## config.mk

```make
export PLATFORM = asap7
export DESIGN_NAME = p2tdm
export DESIGN_NICKNAME = d
export VERILOG_FILES = /design/src/rtl/p2tdm.sv
export SDC_FILE = /design/constraint.sdc
export NUM_CORES = 1
export LEC_CHECK = 0
export ABC_AREA = 1
export ABC_CLOCK_PERIOD_IN_PS = 640
export BUFFER_PORTS_ARGS = -buffer_cell BUFx2_ASAP7_75t_R
export CORE_MARGIN = 2.5
export CORE_UTILIZATION = 65
export CORNER = TC
export CTS_BUF_LIST = BUFx8_ASAP7_75t_R
export CTS_CLUSTER_SIZE = 20
export DETAILED_ROUTE_END_ITERATION = 6
export PLACE_DENSITY_LB_ADDON = 0.05
export REMOVE_ABC_BUFFERS = 1
export SYNTH_ARGS = -nofsm -noshare
export SYNTH_HDL_FRONTEND = slang
export SYNTH_SLANG_ARGS = --single-unit
export TNS_END_PERCENT = 50
```

## constraint.sdc

```tcl
# times in ps, capacitances in fF
create_clock -name clk -period 640 [get_ports clk]
set_input_delay 32 -clock clk [delete_from_list [all_inputs] [get_ports clk]]
set_output_delay 32 -clock clk [all_outputs]
set_load 10 [all_outputs]
```

## src/rtl/p2tdm.sv

```systemverilog
// p2tdm: 256-bit parallel frame to TDM serializer; optional underrunCnt output with P2TDM_UNDERRUN_CNT_EN
module p2tdm (
    input  logic         clk,
    input  logic         rst,
    input  logic         enable,
    input  logic [7:0]   clkDiv,
    input  logic         pvalid,
    output logic         pready,
    input  logic [255:0] pdata,
    output logic         sclk,
    output logic         fs,
    output logic         tdmout,
    output logic         frameStart,
    output logic         underrun
`ifdef P2TDM_UNDERRUN_CNT_EN
    ,
    output logic [15:0]  underrunCnt
`endif
);
    typedef enum logic [1:0] {IDLE, WAIT, LEAD, SHIFT} state_t;
    state_t state, state_n;
    logic [7:0] div, cnt, idx;
    logic [255:0] hold, shreg;
    logic hold_full, hold_next, fall, xfer, last, load, ur;
    // next state and per-cycle control; fs during bit 0 marks a chained frame
    always_comb begin
        fall = (state != IDLE) && sclk && (cnt == div);
        xfer = pvalid && pready;
        last = (state == SHIFT) && (idx == 8'd0);
        load = fall && ((state == LEAD) || (last && fs));
        ur = fall && last && !fs;
        hold_next = load ? 1'b0 : (hold_full || xfer);
        state_n = state;
        case (state)
            IDLE:    state_n = WAIT;
            WAIT:    state_n = (fall && hold_full) ? LEAD : WAIT;
            LEAD:    state_n = fall ? SHIFT : LEAD;
            default: state_n = ur ? WAIT : SHIFT;
        endcase
    end
    // bit clock divider captured when leaving IDLE, ignored afterwards
    always_ff @(posedge clk) begin
        if (rst)
            div <= 8'd0;
        else if (enable && state == IDLE)
            div <= clkDiv;
    end
    // state, sclk generation, holding buffer and shift register; fs/tdmout move only on sclk fall
    always_ff @(posedge clk) begin
        if (rst || !enable) begin
            state <= IDLE;
            sclk <= 1'b0;
            fs <= 1'b0;
            tdmout <= 1'b0;
            pready <= 1'b0;
            frameStart <= 1'b0;
            underrun <= 1'b0;
            hold_full <= 1'b0;
            hold <= '0;
            shreg <= '0;
            idx <= 8'd255;
            cnt <= 8'd0;
        end else begin
            state <= state_n;
            pready <= !hold_next;
            hold_full <= hold_next;
            if (xfer)
                hold <= pdata;
            frameStart <= load;
            underrun <= ur;
            cnt <= (state == IDLE || cnt == div) ? 8'd0 : cnt + 8'd1;
            sclk <= (state != IDLE) && (sclk ^ (cnt == div));
            if (fall) begin
                if (load) begin
                    shreg <= hold;
                    tdmout <= hold[255];
                    idx <= 8'd255;
                    fs <= 1'b0;
                end else if (state == SHIFT && !last) begin
                    shreg <= {shreg[254:0], 1'b0};
                    tdmout <= shreg[254];
                    idx <= idx - 8'd1;
                    fs <= (idx == 8'd1) && hold_full;
                end else begin
                    shreg <= '0;
                    tdmout <= 1'b0;
                    idx <= 8'd255;
                    fs <= (state == WAIT) && hold_full;
                end
            end
        end
    end
`ifdef P2TDM_UNDERRUN_CNT_EN
    // saturating underrun event counter, survives enable toggling
    always_ff @(posedge clk) begin
        if (rst)
            underrunCnt <= 16'd0;
        else if (underrun && underrunCnt != 16'hFFFF)
            underrunCnt <= underrunCnt + 16'd1;
    end
`endif
endmodule
```

==> summary.txt, run 1 <==
Status
  – Status: finished, final reports clean

Global route
  – First-pass GRT wire length: 12.64 mm
  – Number of global-route vias before repair: 25250
  – Global-route usage over all layers: 0.1089
  – Grt total ovfl: 0
  – Pin count of the biggest net entering global routing: 178
  – Grt M2 use: 0.2475
  – M4 usage: 0.02817
  – GRT busiest layer: M2
  – M3 GRT Util: 0.2190

Synthesis
  – Synth top area share: 0.4212
  – Gate count after technology mapping: 2766
  – XOR/XNOR share of the synthesized area: 0.006465
  – Post-synthesis simple-gate area fraction: 0.08877
  – Largest family of logic cells by synthesized area: compound AO/OA/AOI/OAI gates
  – Adder-cell area share of the yosys netlist: 0
  – Compound-Gate Fraction of Synth Area: 0.3826
  – Post-synthesis sequential area ratio: 0.4212
  – Yosys top cell by area: DFFHQNx1
  – Yosys warning total: 1
  – #FFs+latches synth: 544
  – Most area-consuming cells after synthesis: DFFHQNx1, AOI21x1, OAI21x1, OA211x2, NAND2x1
  – Number of distinct library cells after synthesis: 27
  – Avg Inst Size Synth: 0.1362 µm²
  – Mapped Area: 376.6 µm²

Critical path
  – Crit Path Category: flip-flop to flip-flop
  – Setup crit start: idx[1]
  – Slowest cell on the critical path: DFFHQNx1
  – Crit path launch type: flip-flop
  – Max stage delay on crit path: 72 ps
  – Worst-path cell chain: NAND2x2, NOR2x1, AND3x2, NAND2x1, BUFx10, BUFx24, BUFx24, AO21x1, AOI21x1
  – Buf/Inv on CP: 3
  – Worst Path Required: 712 ps
  – CP Capture Type: flip-flop
  – Critical path's top delay family: simple AND/OR/NAND/NOR gates
  – R2r setup slk: 172 ps
  – CP max FO: 95
  – Arr. time, crit path: 540 ps
  – Reg2reg start: idx[1]
  – CP most frequent cell: BUFx24

Floorplanning
  – IO Count: 274
  – Initial Util: 0.6596
  – Die Area: 845.1 µm²
  – Row count: 88
  – Core area: 571.0 µm²
  – Chip width: 29.07 µm
  – Chip height: 29.07 µm

Timing
  – Setup Skew: 5.862 ps
  – Least-Margin Pin Slew: 311.4 ps
  – Final count of hold timing violations: 0
  – Worst Slack Setup Final: 172.2 ps
  – Final min period: 467.8 ps
  – Fin. max-slew vios: 0
  – Max_slew headroom: 0.02698
  – Worst hold slack: 7.311 ps
  – Fmax achieved: 2138 MHz
  – Final setup violating endpoints: 0
  – Fin crit share: 0.7309
  – RSZ-0062 raised after global routing: no

Clocking
  – TritonCTS Buffers: 66
  – Clock Path Buffers: 3
  – CTS tree: done
  – Clk pin slew, worst setup/hold paths: 16 ps
  – H-tree lvl count: 3
  – Clock root buffer: BUFx8
  – Clock latency on the worst-skew pair: 89 ps
  – Clk sinks: 544

Pwr
  – P_int: 0.001555 W
  – Gate power share: 0.085
  – Reg power frac: 0.520
  – Pwr dens: 4567 mW/mm²
  – Clock Power Share: 0.395
  – Max VDD drop: 1.685 mV
  – Net Sw Frac: 0.2203
  – Switching power total: 0.0004396 W
  – Leakage: 390.9 nW

Final layout
  – Finished Layout Cells: 3641
  – Layout area overhead: 16.02%
  – Ant diodes: 0
  – Most common cell after layout, fill and taps aside: BUFx2
  – FILL cells: 2589
  – Most frequent cells in the layout: BUFx2, DFFHQNx1, AOI21x1, INVx1, NAND2x1
  – Finished Core Util: 0.7653
  – NumNets Final: 3692
  – Fraction of layout cells with a size suffix above 1: 0.3547

Detailed routing
  – Post-route ant nets: 0
  – Residual DRC: 0
  – DRT iter0 DRCs: 692
  – Routed WL: 7.845 mm
  – DR pass1 iterations: 4
  – Via count: 26890
  – Routed vias/inst: 7.384
  – Post-DR wirelength/cell: 2.155 µm

Worst hold path
  – Hold Path Class: input port to flip-flop
  – Hold_sp: rst

Run
  – Max Cap Viol: 0

Placement
  – Placer Congestion: 0.5394
  – Port-buffer cells: 273
  – Post-Place Cells: 2993
  – DP HPWL: 4.675 mm
  – Pre-CTS setup slack: 223.8 ps
timing repair:
action                    CTS  global route
hold buffers              536             0
setup buffers               0             0
hold endpoints to repair  264             0
resized for setup           0             0
layout make-up:
| type | count | area (µm²) | share of cell area |
|---|---|---|---|
| clock inverters | 28 | 1.298 | 0.002970 |
| well taps | 176 | 5.132 | 0.01175 |
| flip-flops and latches | 544 | 158.6 | 0.3630 |
| multi-input cells | 1680 | 180.0 | 0.4119 |
| clock buffers | 81 | 14.17 | 0.03243 |
| repair buffers | 851 | 65.45 | 0.1498 |
| inverters | 281 | 12.31 | 0.02816 |
cell families (layout without fill, tap and decap cells):
family	after synthesis	after routing
flip-flops	544	544
buffers and inverters	542	1241
AO/OA/AOI/OAI	1302	1302
XOR/XNOR	15	15
AND/OR/NAND/NOR	363	363
power by group through the flow:
stage               Combinational [W]  Clock [W]  Sequential, W
CTS                          0.000164   0.000792        0.00104
floorplan                    0.000147          0        0.00107
global route                 0.000176   0.000826        0.00104
detailed placement           0.000109          0        0.00107
global placement             0.000108          0        0.00107
finish                       0.000169   0.000789        0.00104
sequential cells by signal, summed over array words and instances (netlist names):
register,flops
pready,1
underrun,1
cnt,8
fs,1
hold_full,1
idx,8
hold,256
state,2
div,8
sclk,1
frameStart,1
tdmout,1
shreg,255
worst register-to-register path: stages (launching register included):
cell,delay (ps)
DFFHQNx1,72
NAND2x2,23
NOR2x1,36
AND3x2,46
NAND2x1,16
BUFx10,27
BUFx24,29
BUFx24,96
AO21x1,95
AOI21x1,13
Yosys cell counts:
cell type    n
AND2x2      13
AND3x1       7
AND3x2       1
AND4x1       2
AO21x1     266
AOI21x1    520
BUFx12f     28
BUFx2      155
BUFx3       73
BUFx4f       2
BUFx6f       3
DFFHQNx1   544
INVx1      280
INVx2        1
NAND2x1    296
NAND2x2      4
NAND3x1     11
NOR2x1      20
NOR2x2       3
NOR3x1       3
NOR3x2       1
OA211x2    256
OA21x2       1
OAI21x1    259
OR3x1        2
XOR2x1       2
XOR2x2      13
metrics by stage:
stage                     instance area (µm²)  TNS (ps)  power (W)
after floorplan                         350.9   -516857   0.001215
after global placement                  381.1         0   0.001177
after detailed placement                381.1         0   0.001178
after CTS                               435.6         0   0.001995
after global routing                    436.9         0   0.002039
final                                   436.9         0   0.001995
metal layers:
| layer | up-vias | share of wire | routed length, µm |
|---|---|---|---|
| M1 | 10690 | - | - |
| M2 | 14530 | 0.37 | 2938 |
| M3 | 1372 | 0.49 | 3864 |
| M4 | 284 | 0.088 | 687 |
| M5 | 4 | 0.045 | 354 |
| M6 | 0 | 0 | 0 |
| M7 | - | 0 | 0 |
final timing paths:
kind,to,cells after the start
max,shreg[62],9
min,div[3],4
max reg2reg,shreg[62],9
min reg2reg,shreg[49],2
Note: power is estimated with default switching activity, not from simulation.
==> run 2, diff against run 1 <==
--- a/config.mk
+++ b/config.mk
@@ -5,11 +5,11 @@
 export SDC_FILE = /design/constraint.sdc
 export NUM_CORES = 1
 export LEC_CHECK = 0
-export ABC_AREA = 1
-export ABC_CLOCK_PERIOD_IN_PS = 640
+export ABC_AREA = 0
+export ABC_CLOCK_PERIOD_IN_PS = 380
 export BUFFER_PORTS_ARGS = -buffer_cell BUFx2_ASAP7_75t_R
 export CORE_MARGIN = 2.5
-export CORE_UTILIZATION = 65
+export CORE_UTILIZATION = 55
 export CORNER = TC
 export CTS_BUF_LIST = BUFx8_ASAP7_75t_R
 export CTS_CLUSTER_SIZE = 20
==> constraint.sdc (replaced) <==
# times in ps, capacitances in fF
create_clock -name clk -period 380 [get_ports clk]
set_input_delay 19 -clock clk [delete_from_list [all_inputs] [get_ports clk]]
set_output_delay 19 -clock clk [all_outputs]
set_load 10 [all_outputs]
==> summary.txt, run 2 <==
Status
  – Status: finished, final reports clean (unchanged)

Clocking
  – Clock root buffer: BUFx8 (unchanged)
  – H-tree lvl count: 3 (unchanged)
  – TritonCTS Buffers: 67 (was 66)
  – Clock Path Buffers: 3 (unchanged)
  – Clock latency on the worst-skew pair: 88 ps (was 89 ps)
  – CTS resizes: 0 (unchanged)
  – Clk pin slew, worst setup/hold paths: 15 ps (was 16 ps)
  – Clk sinks: 544 (unchanged)
  – CTS tree: done (unchanged)

Final layout
  – Top Registers: hold: 256 flops, shreg: 255 flops (unchanged)
  – Finished Core Util: 0.7017 (was 0.7653)
  – Layout area overhead: 25.04% (was 16.02%)
  – FILL cells: 2860 (was 2589)
  – Max reg flops: 256 (unchanged)
  – NumNets Final: 3427 (was 3692)
  – Most common cell after layout, fill and taps aside: BUFx2 (unchanged)
  – Ant diodes: 0 (unchanged)
  – Finished Cell Area: 420.8 µm² (was 436.9 µm²)
  – Most flops, register: hold (unchanged)
  – Fraction of layout cells with a size suffix above 1: 0.5514 (was 0.3547)
  – Most frequent cells in the layout: BUFx2, DFFHQNx1, NAND2x1, OA211x2, OAI22x1 (was BUFx2, DFFHQNx1, AOI21x1, INVx1, NAND2x1)

Run
  – Max Cap Viol: 0 (unchanged)

Placement
  – Dpl cell area: 347.1 µm² (was 381.1 µm²)
  – Placer Congestion: 0.5334 (was 0.5394)
  – Port-buffer cells: 273 (unchanged)
  – DP HPWL: 4.454 mm (was 4.675 mm)

Timing
  – RSZ-0062 raised after global routing: no (unchanged)
  – Fmax achieved: 2785 MHz (was 2138 MHz)
  – Setup Skew: 5.562 ps (was 5.862 ps)
  – Final count of hold timing violations: 0 (unchanged)
  – Final setup violating endpoints: 0 (unchanged)
  – Fin crit share: 0.9448 (was 0.7309)
  – Least-Margin Pin Slew: 178.9 ps (was 311.4 ps)
  – Worst hold slack: 9.221 ps (was 7.311 ps)
  – Max_slew headroom: 0.4408 (was 0.02698)
  – Fin. max-slew vios: 0 (unchanged)
  – Final min period: 359.0 ps (was 467.8 ps)

Global route
  – Grt total ovfl: 0 (unchanged)
  – Pin count of the biggest net entering global routing: 98 (was 178)
  – Number of global-route vias before repair: 22230 (was 25250)
  – Global-route usage over all layers: 0.09492 (was 0.1089)
  – First-pass GRT wire length: 11.41 mm (was 12.64 mm)

Synthesis
  – Yosys top cell by area: DFFHQNx1 (unchanged)
  – Share of flip-flops with an asynchronous set or reset: 0 (unchanged)
  – Post-synth top cells: DFFHQNx1, NAND2x1, OA211x2 (was DFFHQNx1, AOI21x1, NAND2x1)
  – Most area-consuming cells after synthesis: DFFHQNx1, OA211x2, NAND2x1, OAI22x1, BUFx2 (was DFFHQNx1, AOI21x1, OAI21x1, OA211x2, NAND2x1)
  – Synth top area share: 0.4713 (was 0.4212)
  – Mapped Area: 336.6 µm² (was 376.6 µm²)
  – Number of distinct library cells after synthesis: 28 (was 27)
  – #FFs+latches synth: 544 (unchanged)
  – Post-synthesis sequential area ratio: 0.4713 (was 0.4212)
  – Gate count after technology mapping: 2190 (was 2766)
  – Avg Inst Size Synth: 0.1537 µm² (was 0.1362 µm²)
  – Yosys warning total: 1 (unchanged)
  – Most common cell in the netlist: DFFHQNx1 (unchanged)
  – Most common flop cell mapped by yosys: DFFHQNx1 (unchanged)

Critical path
  – Arr. time, crit path: 433 ps (was 540 ps)
  – Worst Path Required: 454 ps (was 712 ps)
  – CP max FO: 69 (was 95)
  – Worst Reg-to-Reg Cells: 7 (was 9)
  – Reg2reg start: idx[1] (unchanged)
  – Crit path launch type: flip-flop (unchanged)
  – CP Capture Type: flip-flop (unchanged)
  – Critical R2R Capture: idx[6] (was shreg[62])
  – Crit Path Category: flip-flop to flip-flop (unchanged)
  – R2r setup slk: 21 ps (was 172 ps)

Detailed routing
  – Routed vias/inst: 7.475 (was 7.384)
  – Residual DRC: 0 (unchanged)
  – Routed WL: 7.488 mm (was 7.845 mm)
  – Post-DR wirelength/cell: 2.216 µm (was 2.155 µm)
  – Via count: 25260 (was 26890)
  – DRT iter0 DRCs: 819 (was 692)
  – DR pass1 iterations: 4 (unchanged)
  – Post-route ant nets: 0 (unchanged)

Floorplanning
  – Die Area: 884.2 µm² (was 845.1 µm²)
  – Chip width: 29.74 µm (was 29.07 µm)
  – Chip height: 29.74 µm (was 29.07 µm)
  – Initial Util: 0.5612 (was 0.6596)
  – Row count: 90 (was 88)
  – IO Count: 274 (unchanged)
  – Core area: 599.7 µm² (was 571.0 µm²)

Pwr
  – Total power: 0.003382 W (was 0.001995 W)
  – Leakage: 398.8 nW (was 390.9 nW)
  – Pwr dens: 8037 mW/mm² (was 4567 mW/mm²)
  – Max VDD drop: 3.143 mV (was 1.685 mV)

Worst hold path
  – Worst hold path depth: 4 (unchanged)
  – Worst hold endpoint: idx[6] (was div[3])
  – Hold_sp: enable (was rst)
  – Hold Path Class: input port to flip-flop (unchanged)
-- run 2: power by group --
group / internal (W) / switching (W) / total [W]
Clock: 0.000759 / 0.000593 / 0.00135
Combinational: 0.000166 / 0.000113 / 0.000279
Sequential: 0.00173 / 0.0000200 / 0.00175
Total: 0.00266 / 0.000726 / 0.00338
-- run 2: metrics by stage --
step	cells	setup TNS, ps	worst slack, ps
6_report	3379	0	20.99
5_1_grt	3379	0	9.007
4_1_cts	3105	0	39.62
3_5_place_dp	2477	0	40.63
3_3_place_gp	2477	0	45.64
2_1_floorplan	1953	-721699	-1585
-- run 2: worst max-delay path by stage --
stage	startpoint	endpoint	slack, ps	depth (start not counted)
2_1_floorplan	pready	hold[0]	-1585	3
3_3_place_gp	cnt[1]	shreg[45]	46	7
3_5_place_dp	cnt[1]	shreg[45]	41	7
4_1_cts	cnt[1]	idx[2]	40	6
5_1_grt	cnt[1]	shreg[10]	9	6
6_report	idx[1]	idx[6]	21	7
-- run 2: routing by layer --
layer	vias up	GRT usage	wire length (µm)
M7	-	0	0
M6	4	0	0
M5	4	0.03204	344
M4	271	0.03282	676
M3	1251	0.1738	3474
M2	13820	0.2277	2993
M1	9914	-	-
-- run 2: critical path, cell delays in order, from the launching register on --
cell	delay [ps]
DFFHQNx1	70
AND4x1	42
BUFx3	27
AO21x2	38
BUFx10	40
NOR2x1	39
OAI21x1	17
AO21x1	21
-- run 2: kinds of logic (layout without fill, tap and decap cells) --
group,Yosys count,in the layout,synth area share
AOI/OAI and AO/OA,798,798,0.2978
and+or+nand+nor,583,583,0.1530
DFF,544,544,0.4713
buffers and inverters,252,1261,0.07131
xor gates and xnor gates,13,13,0.006498
-- run 2: final cells by class --
type / instances / area [µm²] / share of cell area
timing repair buffer: 1137 / 86.43 / 0.2054
clock inverter: 25 / 1.210 / 0.002876
clock buffer: 84 / 14.70 / 0.03492
inverter: 15 / 0.6561 / 0.001559
multi-input combinational: 1394 / 153.9 / 0.3658
sequential: 544 / 158.6 / 0.3770
tap: 180 / 5.249 / 0.01247
-- run 2: what timing repair did --
action                                  CTS  global route
hold buffers                            519           274
endpoints found under the setup margin    0             0
setup buffers                             0             0
hold endpoints to repair                270            97
==> run 3, diff against run 2 <==
--- a/config.mk
+++ b/config.mk
@@ -6,14 +6,15 @@
 export NUM_CORES = 1
 export LEC_CHECK = 0
 export ABC_AREA = 0
-export ABC_CLOCK_PERIOD_IN_PS = 380
+export ABC_CLOCK_PERIOD_IN_PS = 400
 export BUFFER_PORTS_ARGS = -buffer_cell BUFx2_ASAP7_75t_R
 export CORE_MARGIN = 2.5
-export CORE_UTILIZATION = 55
+export CORE_UTILIZATION = 61
 export CORNER = TC
 export CTS_BUF_LIST = BUFx8_ASAP7_75t_R
 export CTS_CLUSTER_SIZE = 20
 export DETAILED_ROUTE_END_ITERATION = 6
+export MAX_ROUTING_LAYER = M5
 export PLACE_DENSITY_LB_ADDON = 0.05
 export REMOVE_ABC_BUFFERS = 1
 export SYNTH_ARGS = -nofsm -noshare
==> constraint.sdc (replaced) <==
# times in ps, capacitances in fF
create_clock -name clk -period 400 [get_ports clk]
set_input_delay 20 -clock clk [delete_from_list [all_inputs] [get_ports clk]]
set_output_delay 20 -clock clk [all_outputs]
set_load 10 [all_outputs]
==> summary.txt, run 3 (same netlist as run 2, synthesis figures left out) <==
Status
  – Status: finished with violations (was finished, final reports clean)
  – Failing checks: slew limit, setup timing

Pwr
  – Net Sw Frac: 0.2114 (was 0.2146)
  – Reg power frac: 0.504 (was 0.518)
  – Max VDD drop: 2.989 mV (was 3.143 mV)
  – Total power: 0.003299 W (was 0.003382 W)
  – Switching power total: 0.0006975 W (was 0.0007260 W)
  – Gate power share: 0.081 (was 0.083)
  – Leakage: 397.4 nW (was 398.8 nW)
  – P_int: 0.002601 W (was 0.002656 W)
  – Clock Power Share: 0.415 (was 0.400)
  – Pwr dens: 7849 mW/mm² (was 8037 mW/mm²)

Timing
  – Max_slew headroom: -0.4753 (was 0.4408)
  – RSZ-0062 raised after global routing: no (unchanged)
  – Fin. max-slew vios: 127 (was 0)
  – Worst Slack Setup Final: -88.13 ps (was 20.99 ps)
  – Fin crit share: 1.220 (was 0.9448)
  – Setup Skew: 5.903 ps (was 5.562 ps)
  – Final min period: 488.1 ps (was 359.0 ps)
  – Setup TNS Final: -4692 ps (was 0 ps)
  – Final count of hold timing violations: 0 (unchanged)
  – Final setup violating endpoints: 70 (was 0)
  – Fmax achieved: 2049 MHz (was 2785 MHz)
  – Least-Margin Pin Slew: 472.1 ps (was 178.9 ps)

Critical path
  – CP max FO: 173 (was 69)
  – Crit path launch type: flip-flop (unchanged)
  – CP Capture Type: flip-flop (unchanged)
  – Worst-path cell chain: XNOR2x1, AND4x1, NAND3x2, BUFx24, NAND2x1, OA211x2 (was AND4x1, BUFx3, AO21x2, BUFx10, NOR2x1, OAI21x1, AO21x1)
  – R2r setup slk: -88 ps (was 21 ps)
  – Crit Path Category: flip-flop to flip-flop (unchanged)
  – Worst Path Required: 472 ps (was 454 ps)
  – Max stage delay on crit path: 76 ps (was 70 ps)
  – Slowest cell on the critical path: DFFHQNx1 (unchanged)
  – Arr. time, crit path: 560 ps (was 433 ps)

Floorplanning
  – Core area: 544.2 µm² (was 599.7 µm²)
  – Chip width: 28.49 µm (was 29.74 µm)
  – IO Count: 274 (unchanged)
  – Initial Util: 0.6184 (was 0.5612)
  – Chip height: 28.49 µm (was 29.74 µm)
  – Die Area: 811.6 µm² (was 884.2 µm²)
  – Row count: 86 (was 90)

Detailed routing
  – Routed vias/inst: 7.504 (was 7.475)
  – M2 wire length: 2.750 mm (was 2.993 mm)
  – Routed WL: 7.528 mm (was 7.488 mm)
  – DRT iter0 DRCs: 933 (was 819)
  – Residual DRC: 0 (unchanged)
  – DR pass1 iterations: 6 (was 4)
  – Post-route ant nets: 0 (unchanged)
  – Wire length on M3: 3.633 mm (was 3.474 mm)
  – Via count: 25170 (was 25260)
  – Post-DR wirelength/cell: 2.244 µm (was 2.216 µm)
  – DR WL M4: 733 µm (was 676 µm)

Run
  – Max Cap Viol: 0 (unchanged)

Final layout
  – Fraction of layout cells with a size suffix above 1: 0.5509 (was 0.5514)
  – Top Registers: hold: 256 flops, shreg: 255 flops (unchanged)
  – Layout area overhead: 24.90% (was 25.04%)
  – Most frequent cells in the layout: BUFx2, DFFHQNx1, NAND2x1, OA211x2, OAI22x1 (unchanged)
  – Most flops, register: hold (unchanged)
  – Max reg flops: 256 (unchanged)
  – Most common cell after layout, fill and taps aside: BUFx2 (unchanged)
  – Ant diodes: 0 (unchanged)
  – Finished Cell Area: 420.4 µm² (was 420.8 µm²)
  – Finished Layout Cells: 3354 (was 3379)
  – Finished Core Util: 0.7725 (was 0.7017)
  – FILL cells: 2292 (was 2860)
  – NumNets Final: 3404 (was 3427)

Global route
  – Number of global-route vias before repair: 22210 (was 22230)
  – Global-route usage over all layers: 0.1351 (was 0.09492)
  – Grt total ovfl: 0 (unchanged)
  – Pin count of the biggest net entering global routing: 174 (was 98)
  – First-pass GRT wire length: 11.26 mm (was 11.41 mm)

Placement
  – Dpl cell area: 345.1 µm² (was 347.1 µm²)
  – DP HPWL: 4.238 mm (was 4.454 mm)
  – Placer Congestion: 0.5979 (was 0.5334)
  – Port-buffer cells: 273 (unchanged)
  – Post-Place Cells: 2447 (was 2477)

Clocking
  – Clock root buffer: BUFx8 (unchanged)
  – Clk sinks: 544 (unchanged)
  – Clk pin slew, worst setup/hold paths: 15 ps (about the same)
  – CTS tree: done (unchanged)
  – TritonCTS Buffers: 66 (was 67)
  – Clock Path Buffers: 3 (unchanged)
  – Post-CTS Repair Setup Buffers: 0 (unchanged)
  – H-tree lvl count: 3 (unchanged)
  – Clock latency on the worst-skew pair: 89 ps (was 88 ps)

Worst hold path
  – Hold Path Class: input port to flip-flop (unchanged)
-- run 3: cell count changes in the layout (fill, tap and decap cells not counted), moves of 2 or more --
cell,delta
BUFx10,+2
BUFx24,+2
BUFx3,-13
BUFx6f,-13
BUFx8,+10
INVx1,-5
-- run 3: metal layers --
metal,GRT usage,vias up,share of wire
M7,-,-,0
M6,-,0,0
M5,0.03999,0,0.055
M4,0.03440,279,0.097
M3,0.1968,1372,0.48
M2,0.2380,13650,0.37
M1,-,9874,-
-- run 3: area by class of cell --
class	count	area (µm²)	area share
multi-input combinational	1394	154.0	0.3663
clock buffer	94	16.45	0.03912
tap	172	5.016	0.01193
clock inverter	20	0.9331	0.002220
inverter	15	0.6561	0.001561
sequential	544	158.6	0.3774
timing repair buffer	1115	84.68	0.2014
-- run 3: repair_timing --
| action | in CTS | in global routing |
|---|---|---|
| endpoints found under the hold margin | 270 | 99 |
| hold buffers | 513 | 280 |
| gates resized for setup | 0 | 1 |
| endpoints found under the setup margin | 0 | 52 |
-- run 3: worst paths after layout --
check / cells past startpoint / to / from
worst max register to register: 6 / shreg[229] / cnt[0]
worst min register to register: 1 / idx[7] / idx[7]
worst min-delay path: 4 / idx[4] / enable
worst max-delay path: 6 / shreg[229] / cnt[0]
-- run 3: power by group through the flow --
stage                     combinational (W)  clock, W  sequential, W
after CTS                          0.000223   0.00138        0.00166
final                              0.000267   0.00137        0.00166
after detailed placement           0.000154         0        0.00171
after global placement             0.000152         0        0.00171
after floorplan                    0.000206         0        0.00171
after global routing               0.000278   0.00143        0.00166
-- run 3: per-stage QoR --
stage          hold WS (ps)  worst slack [ps]
2_1_floorplan         39.40             -1565
3_3_place_gp          51.89             60.36
3_5_place_dp          51.84             51.10
4_1_cts              -41.33             52.06
5_1_grt               4.592             17.73
6_report              11.84            -88.13
-- run 3: critical path, delay by kind of cell (launching register included) --
kind / cells / cell delay [ps]
DFF: 1 / 76
xor gates and xnor gates: 1 / 33
AOI/OAI and AO/OA: 1 / 37
and+or+nand+nor: 3 / 137
buffers and inverters: 1 / 39
